===== src/rtl/fft_frame_collector.sv =====
// fft_frame_collector
//   Upstream feeder for the 16-point FFT. Kept samples are scaled and collected into
//   a 16-slot fill buffer. Each completed frame is copied into the t_bus hold register
//   and handed to the FFT with a one-cycle new_t pulse, which is gated by fft_done.
//   Sampling continues while a frame waits in the hold register.
//
//   Parameters: DECIM (1..256) keep every DECIM-th valid sample,
//               GAIN_SHIFT (0..15) arithmetic right shift per kept sample,
//               DROP_CNT_W width of the saturating drop counter.
//   Build option: define BITREV_EN to write kept sample k into slot bitrev4(k)
//                 (decimation-in-time order); otherwise slot k.
//
//   Ports:
//     clk, rst_n          clock (rising edge), asynchronous active-low reset
//     sample_in/_valid    signed 16-bit sample stream, no backpressure
//     fft_done            FFT idle; the FFT loads a frame on new_t & fft_done
//     clr_overrun         synchronous clear of overrun and drop_cnt
//     t_bus               frame to FFT, slot k at [16k+15:16k]
//     new_t               one-cycle frame-issue pulse
//     sample_ready        high while collecting (state FILL)
//     frame_cnt           frames issued (wrapping)
//     overrun, drop_cnt   sticky drop flag and saturating count of dropped samples
module fft_frame_collector #(
  parameter int unsigned DECIM      = 1,
  parameter int unsigned GAIN_SHIFT = 0,
  parameter int unsigned DROP_CNT_W = 8
) (
  input  logic                  clk,
  input  logic                  rst_n,
  input  logic [15:0]           sample_in,
  input  logic                  sample_valid,
  input  logic                  fft_done,
  input  logic                  clr_overrun,
  output logic [255:0]          t_bus,
  output logic                  new_t,
  output logic                  sample_ready,
  output logic [15:0]           frame_cnt,
  output logic                  overrun,
  output logic [DROP_CNT_W-1:0] drop_cnt
);

  typedef enum logic {
    FILL = 1'b0,
    FULL = 1'b1
  } state_t;

  localparam logic [7:0] LP_DEC_LAST = 8'(DECIM - 1);

  state_t                r_state;
  state_t                w_state_nxt;
  logic [7:0]            r_dec_cnt;
  logic [3:0]            r_wr_idx;
  logic [15:0]           r_fill [16];
  logic [255:0]          r_t_bus;
  logic                  r_new_t;
  logic                  r_pending;
  logic [15:0]           r_frame_cnt;
  logic                  r_overrun;
  logic [DROP_CNT_W-1:0] r_drop_cnt;

  logic                  w_kept;
  logic                  w_copy_ok;
  logic                  w_issue;
  logic                  w_write;
  logic                  w_copy;
  logic                  w_drop;
  logic [3:0]            w_slot;
  logic signed [15:0]    w_scaled;
  logic [255:0]          w_frame;

  assign w_kept    = sample_valid && (r_dec_cnt == '0);
  assign w_scaled  = $signed(sample_in) >>> GAIN_SHIFT;
  // The hold register may only be overwritten once the previous frame has been
  // issued and its new_t cycle is over, so t_bus is stable while new_t is high.
  assign w_copy_ok = !r_pending && !r_new_t;
  assign w_issue   = r_pending && fft_done && !r_new_t;

`ifdef BITREV_EN
  assign w_slot = {r_wr_idx[0], r_wr_idx[1], r_wr_idx[2], r_wr_idx[3]};
`else
  assign w_slot = r_wr_idx;
`endif

  // FSM next-state and datapath strobes
  always_comb begin
    w_state_nxt = r_state;
    w_write     = 1'b0;
    w_copy      = 1'b0;
    w_drop      = 1'b0;
    case (r_state)
      FILL: begin
        if (w_kept) begin
          w_write = 1'b1;
          if (r_wr_idx == 4'd15) begin
            if (w_copy_ok) begin
              w_copy = 1'b1;
            end else begin
              w_state_nxt = FULL;
            end
          end
        end
      end
      FULL: begin
        w_drop = w_kept;
        if (w_copy_ok) begin
          w_copy      = 1'b1;
          w_state_nxt = FILL;
        end
      end
      default: w_state_nxt = FILL;
    endcase
  end

  // Frame presented to the hold register: the fill buffer with this cycle's
  // write merged in, so the slot-15 sample is captured on the same edge.
  always_comb begin
    w_frame = '0;
    for (int unsigned k = 0; k < 16; k++) begin
      w_frame[16*k +: 16] = r_fill[k];
    end
    if (w_write) begin
      w_frame[{w_slot, 4'b0000} +: 16] = w_scaled;
    end
  end

  always_ff @(posedge clk or negedge rst_n) begin
    if (!rst_n) begin
      r_state <= FILL;
    end else begin
      r_state <= w_state_nxt;
    end
  end

  // Fill storage needs no reset: every frame writes all 16 slots before a copy.
  always_ff @(posedge clk) begin
    if (w_write) begin
      r_fill[w_slot] <= w_scaled;
    end
  end

  always_ff @(posedge clk or negedge rst_n) begin
    if (!rst_n) begin
      r_dec_cnt   <= '0;
      r_wr_idx    <= '0;
      r_t_bus     <= '0;
      r_pending   <= 1'b0;
      r_new_t     <= 1'b0;
      r_frame_cnt <= '0;
      r_overrun   <= 1'b0;
      r_drop_cnt  <= '0;
    end else begin
      if (sample_valid) begin
        r_dec_cnt <= (r_dec_cnt == LP_DEC_LAST) ? '0 : r_dec_cnt + 8'd1;
      end

      if (w_copy) begin
        r_wr_idx <= '0;
      end else if (w_write) begin
        r_wr_idx <= r_wr_idx + 4'd1;
      end

      if (w_copy) begin
        r_t_bus <= w_frame;
      end

      // copy needs !pending and issue needs pending, so they never coincide
      if (w_copy) begin
        r_pending <= 1'b1;
      end else if (w_issue) begin
        r_pending <= 1'b0;
      end

      if (r_new_t) begin
        r_new_t     <= 1'b0;
        r_frame_cnt <= r_frame_cnt + 16'd1;
      end else if (w_issue) begin
        r_new_t <= 1'b1;
      end

      if (clr_overrun) begin
        r_overrun  <= 1'b0;
        r_drop_cnt <= '0;
      end else if (w_drop) begin
        r_overrun <= 1'b1;
        if (r_drop_cnt != '1) begin
          r_drop_cnt <= r_drop_cnt + DROP_CNT_W'(1);
        end
      end
    end
  end

  assign t_bus        = r_t_bus;
  assign new_t        = r_new_t;
  assign sample_ready = (r_state == FILL);
  assign frame_cnt    = r_frame_cnt;
  assign overrun      = r_overrun;
  assign drop_cnt     = r_drop_cnt;

endmodule

===== config.mk =====
export PLATFORM = ihp-sg13g2
export DESIGN_NAME = fft_frame_collector
export DESIGN_NICKNAME = d
export VERILOG_FILES = /design/src/rtl/fft_frame_collector.sv
export SDC_FILE = /design/constraint.sdc
export NUM_CORES = 1
export LEC_CHECK = 0
export BUFFER_PORTS_ARGS = -buffer_cell sg13g2_buf_2
export CELL_PAD_IN_SITES_DETAIL_PLACEMENT = 1
export CELL_PAD_IN_SITES_GLOBAL_PLACEMENT = 1
export CORE_MARGIN = 30
export CORE_UTILIZATION = 30
export CTS_BUF_LIST = sg13g2_buf_8
export DETAILED_ROUTE_END_ITERATION = 16
export PLACE_DENSITY = 0.56
export SLEW_MARGIN = 20
export SYNTH_ARGS = -nofsm -noshare
export SYNTH_HDL_FRONTEND = slang
export SYNTH_SLANG_ARGS = --single-unit
export TNS_END_PERCENT = 30

===== constraint.sdc =====
create_clock -name clk -period 3.2 [get_ports clk]
set_input_delay 0.16 -clock clk [delete_from_list [all_inputs] [get_ports clk]]
set_output_delay 0.16 -clock clk [all_outputs]
set_load 0.05 [all_outputs]

==> results of run 1 <==
metal layers:
metal / part of all wire (%) / track usage, %
Metal3: 49 / 12.2
Metal2: 50 / 15.2
Metal5: 0 / 0
Metal4: 0.20 / 0
worst max-delay path by stage:
stage                    endpoint  slack, ns  depth (start not counted)
floorplan           frame_cnt[11]       1.68                          7
global placement        t_bus[53]       0.83                          8
detailed placement      t_bus[55]       0.81                          8
CTS                     t_bus[55]       0.78                          8
global route            t_bus[55]       0.63                          8
finish                 t_bus[143]       0.95                          6
cell usage after synthesis:
cell type	number
dfrbpq_1	552
mux2_1	394
o21ai_1	240
buf_8	37
buf_1	36
buf_4	30
xnor2_1	22
nand2_1	16
nand3_1	16
nor2_1	15
buf_2	14
nand2_2	14
inv_1	12
or2_1	12
nand4_1	10
a21oi_1	8
and4_1	7
nor3_1	7
buf_16	6
nor2b_1	6
xor2_1	6
and2_1	5
nor4_2	4
and3_1	2
a21o_1	1
nand2b_1	1
nor2_2	1
nor3_2	1
tiehi	1
cell families after synthesis:
logic type,Yosys count,synth area share (%)
AO/OA/AOI/OAI,249,5.65
other,1,0.0181
buffers and inverters,135,5.08
AND/OR/NAND/NOR,117,2.88
multiplexers,394,17.8
XOR/XNOR,28,1.01
flip-flops,552,67.5
state kept, by name (all words and copies together) (netlist names):
register	flops
r_fill	256
t_bus	256
frame_cnt	16
drop_cnt	8
r_dec_cnt	8
r_wr_idx	4
new_t	1
overrun	1
r_pending	1
r_state	1
area by class of cell:
cell class	count	area, um^2	share of cell area, %
timing repair buffer	493	4180	9.00
tie	256	1860	4.00
clock inverter	3	20.0	0.0430
clock buffer	98	2310	4.98
sequential	552	27000	58.2
multi-input combinational	788	11000	23.6
inverter	12	65.3	0.141
power breakdown:
group | switching (mW) | internal [mW]
combinational | 1.17 | 0.492
clock | 1.79 | 2.25
sequential | 0.223 | 10.6
metrics by stage:
| stage | worst slack [ns] | util [%] | hold WS (ns) | power (mW) |
|---|---|---|---|---|
| final | 0.954 | 35.1 | 0.0571 | 16.5 |
| after floorplan | 1.68 | - | 0.252 | 11.9 |
| after global routing | 0.633 | 35.1 | 0.0101 | 17.1 |
| after CTS | 0.779 | 35.1 | 0.0146 | 16.7 |
| after detailed placement | 0.810 | 33.3 | 0.274 | 12.6 |
| after global placement | 0.829 | 33.3 | 0.275 | 12.6 |
==> impl_metrics.yaml, run 1 <==
hold_path:
  hold_class: "in -> reg"
  hp-start: "sample_in[9]"
  whs_path_depth: 2
  holdPathEnd: "r_fill[14][9]"
final_layout:
  drive_gt1_share_pct: 19.6
  final_cell_mix: "552 x dfrbpq_1, 394 x mux2_1, 309 x buf_2, 256 x tiehi, 240 x o21ai_1"
  area_growth_pct: 16.0
  instances_no_fill: 2202
  nNetsFinal: 2211
  diodes: 0
  fillers: 8705
  layout_commonest_cell: "dfrbpq_1"
  stdcell_area_um2: 46400
die:
  die_w_um: 425
  rows: 96
  initial_utilization_pct: 30.3
  pin_count: 304
  coreArea_um2: 132000
  die_y_um: 425
  die_area_um2: 181000
  taps: 0
synthesis:
  ys_ff_latch: 552
  synth_area_um2: 40100
  yosys_warnings: 1
  yosysSeqAreaShare_pct: 67.5
  avgSynthCellArea_um2: 27.1
  ys_top_cells_by_area: "dfrbpq_1 68%, mux2_1 18%, o21ai_1 5.4%"
  synth_top_area_share_pct: 67.5
  synthCells: 1476
  yosysUniqueCellTypes: 29
  yosysTopAreaCell: "dfrbpq_1"
clock_network:
  cts_buffer_depth: 3
  root_buffer: "buf_8"
  htree_levels: 4
  cts_sinks: 552
  cts_resized: 0
  cts_tree: "done"
  insertion_delay_ns: 0.38
  hold_buffers: 3
  clkTransAtPathRegs_ns: 0.03
  cts_setup_buffers: 0
  cts_buffers: 87
place:
  placed_cells: 2098
  placed_area_um2: 44100
  port_buffers: 303
  hpwl_um: 73500
  gp_congestion: 0.545
worst_setup_path:
  path_max_fanout: 8
  path_buf_inv: 1
  reg2reg_slack_ns: 0.95
  critPathLaunchType: "flip-flop"
  reg2regPathDepth: 6
  critPathLaunch: "r_dec_cnt[0]"
  cp_top_family: "simple AND/OR/NAND/NOR gates"
  r2r_start: "r_dec_cnt[0]"
  critical_path_required_ns: 3.46
  criticalPathCategory: "reg -> reg"
  max_stage_delay_ns: 0.48
  crit_slowest_cell: "nor4_2"
  critPathArrivalTime_ns: 2.50
  r2r_end: "t_bus[143]"
  crit_chain: "nor4_2, nand3_1, nor4_2, buf_1, mux2_1, mux2_1"
  worstSetupEndpointType: "flip-flop"
sta:
  final_hold_viol_count: 0
  tightest_slew_ns: 0.589
  setup_violations: 0
  rsz0062_at_grt: "no"
  drv_fanout: 1
  min_period_over_period_pct: 70.2
  slew_headroom_pct: 76.5
  layout_min_cycle_time_ns: 2.25
  max_freq_mhz: 445
  setup_tns_ns: 0
  fin_skew_ns: 0.0114
  finalMaxSlewViolations: 0
status:
  violations: "fanout limit"
  status: "finished with violations"
global_routing:
  antenna_found_initial: 0
  grt_use_total_pct: 6.79
  grt_max_degree: 17
  grt_pass1_wl_um: 135000
  grt_overflow: 0
  grt_pass1_vias: 15151
drt:
  drt-metal2-wl_um: 48300
  postRouteAntennaNets: 0
  drtIter0Drc: 403
  via_per_inst: 5.96
  drc: 0
  vias: 13123
  first_pass_iters: 4
  wl_per_cell_um: 43.4
  wl_um: 95600
  dr_wl_metal4_um: 193
  dr_wl_metal3_um: 47200
pwr:
  peakVddDrop_mv: 3.89
  power.leakage_nw: 5490
  power.density_nw_per_um2: 356
job:
  maxCapViolCount: 0
Power figures use the tool's default switching activity.
==> run 2, diff against run 1 <==
- ABC_AREA: not set -> 1
- PLACE_DENSITY: 0.56 -> 0.59
- clock period: 3.2 -> 1.9 ns (I/O delays scaled with it)
==> impl_metrics.yaml, run 2 <==
sta:
  final_hold_viol_count: 0
  slew_headroom_pct: 78.0
  fin_skew_ns: 0.0294
  setup_violations: 0
  max_freq_mhz: 591
  tightest_slew_ns: 0.552
  finalMaxSlewViolations: 0
  min_period_over_period_pct: 89.0
  holdWs_ns: 0.217
  fin_ws_ns: 0.209
  layout_min_cycle_time_ns: 1.69
  drv_fanout: 1
final_layout:
  area_growth_pct: 22.1
  diodes: 0
  stdcell_area_um2: 47200
  layout_commonest_cell: "dfrbpq_1"
  drive_gt1_share_pct: 20.0
  nNetsFinal: 2501
  instances_no_fill: 2494
  final_cell_mix: "552 x dfrbpq_1, 353 x buf_2, 264 x nand2_1, 256 x tiehi, 247 x o21ai_1"
worst_setup_path:
  reg2regPathDepth: 11
  crit_chain: "nor2_1, nand3_1, nor3_2, and2_2, nand2_2, nor2_2, o21ai_1, buf_4, buf_1, buf_1, o21ai_1"
  critPathLaunch: "r_dec_cnt[4]"
  worstSetupEndpointType: "flip-flop"
  r2r_end: "t_bus[137]"
  critical_path_required_ns: 2.16
  reg2reg_slack_ns: 0.21
  r2r_start: "r_dec_cnt[4]"
  criticalPathCategory: "reg -> reg"
  crit_slowest_cell: "dfrbpq_1"
  critPathArrivalTime_ns: 1.95
  max_stage_delay_ns: 0.19
  critPathLaunchType: "flip-flop"
  path_max_fanout: 8
drt:
  vias: 14022
  postRouteAntennaNets: 0
  via_per_inst: 5.62
  dr_wl_metal4_um: 685
  first_pass_iters: 4
  wl_um: 95200
  dr_wl_metal3_um: 46500
  drt-metal2-wl_um: 48000
  top_layer: "Metal4"
  drtIter0Drc: 508
  drc: 0
  wl_per_cell_um: 38.2
pwr:
  peakVddDrop_mv: 9.08
  power.leakage_nw: 5080
  total_power_mw: 23.6
  power.density_nw_per_um2: 500
place:
  placed_area_um2: 44400
  hpwl_um: 74400
  gp_congestion: 0.543
  dp_slack_ns: 0.114
  port_buffers: 303
  placed_cells: 2364
synthesis:
  ys_ff_latch: 552
  synth_area_um2: 38600
  avgSynthCellArea_um2: 23.1
  yosysUniqueCellTypes: 25
  dominantRegCellSynth: "dfrbpq_1"
  ys_top_cells_by_area: "dfrbpq_1 70%, mux2_1 11%, o21ai_1 5.8%"
  yosys-top-cells-count: "552 x dfrbpq_1, 265 x nand2_1, 247 x o21ai_1"
  synth-simple-area-share_pct: 7.64
  synthXorXnorAreaFrac_pct: 0.714
  synth.most_common_cell: "dfrbpq_1"
  synth_compound_area_share_pct: 6.84
  yosysTopAreaCell: "dfrbpq_1"
  synth_comb_area_leader: "multiplexers"
  yosys_warnings: 1
  muxShareOfSynthArea_pct: 11.3
  synthCells: 1669
  yosysSeqAreaShare_pct: 70.0
  synth_top_area_share_pct: 70.0
hold_path:
  hp-start: "clr_overrun"
  whs_path_depth: 3
  hold_class: "in -> reg"
  holdPathEnd: "overrun"
clock_network:
  clkTransAtPathRegs_ns: 0.04
  cts_tree: "done"
  root_buffer: "buf_8"
  cts_buffers: 87
  cts_sinks: 552
  cts_buffer_depth: 3
  htree_levels: 4
  insertion_delay_ns: 0.40
die:
  pin_count: 304
  die_area_um2: 175000
  taps: 0
  initial_utilization_pct: 30.3
  coreArea_um2: 127000
  rows: 94
  die_y_um: 419
  die_w_um: 419
job:
  maxCapViolCount: 0
global_routing:
  grt_use_total_pct: 6.96
  grt_overflow: 0
  grt_pass1_vias: 15667
  grt_max_degree: 17
  grt_pass1_wl_um: 135000
  antenna_found_initial: 0
status:
  status: "finished with violations"
  violations: "fanout limit"
## run 2: changes by cell type after synthesis, moves of 33 or more
cell and delta:
nand2_1 +249, mux2_1 -154, inv_1 +74, buf_2 +42
buf_8 -36, nor2b_1 +36, a21oi_1 +33
## run 2: cells by family after synthesis
family	Yosys count
DFF	552
and+or+nand+nor	377
AOI/OAI and AO/OA	290
muxes	240
buffers and inverters	190
xor gates and xnor gates	19
other	1
## run 2: how the worst max path moves through the flow
stage,endpoint
after detailed placement,t_bus[187]
after global routing,t_bus[78]
after global placement,t_bus[229]
after CTS,t_bus[158]
after floorplan,frame_cnt[15]
final,t_bus[137]
## run 2: routing by layer
metal / track usage (%) / vias to the layer above
Metal1: - / 7417
Metal2: 15.8 / 6545
Metal5: 0 / -
Metal4: 0 / 0
Metal3: 12.4 / 60
## run 2: worst max-delay path, delay by kind of cell (launching register included)
kind | cells | cell delay, ns
AND/OR/NAND/NOR | 6 | 0.65
buffers and inverters | 3 | 0.51
AO/OA/AOI/OAI | 2 | 0.20
flip-flops | 1 | 0.19
## run 2: area by class of cell
cell class	instances	area [um^2]
fill	8440	80100
sequential	552	27000
multi-input combinational	926	10200
timing repair buffer	570	5210
clock buffer	97	2290
tie	256	1860
inverter	87	483
clock inverter	6	36.3
## run 2: what timing repair did
item	in CTS	in global routing
endpoints found under the setup margin	0	216
gates resized for setup	0	25
hold buffers	19	1
hold endpoints to repair	70	2
setup buffers	0	7
## run 2: power by group
part	switching, mW	internal [mW]	total [mW]
registers	0.0819	15.9	16.0
logic	0.549	0.210	0.759
clock network	3.02	3.76	6.79
total	3.65	19.9	23.6
## run 2: per-stage QoR
step | util (%) | TNS [ns]
global placement | 34.9 | 0
floorplan | - | 0
detailed placement | 34.9 | 0
finish | 37.1 | 0
global route | 37.1 | -0.00498
CTS | 37.0 | 0
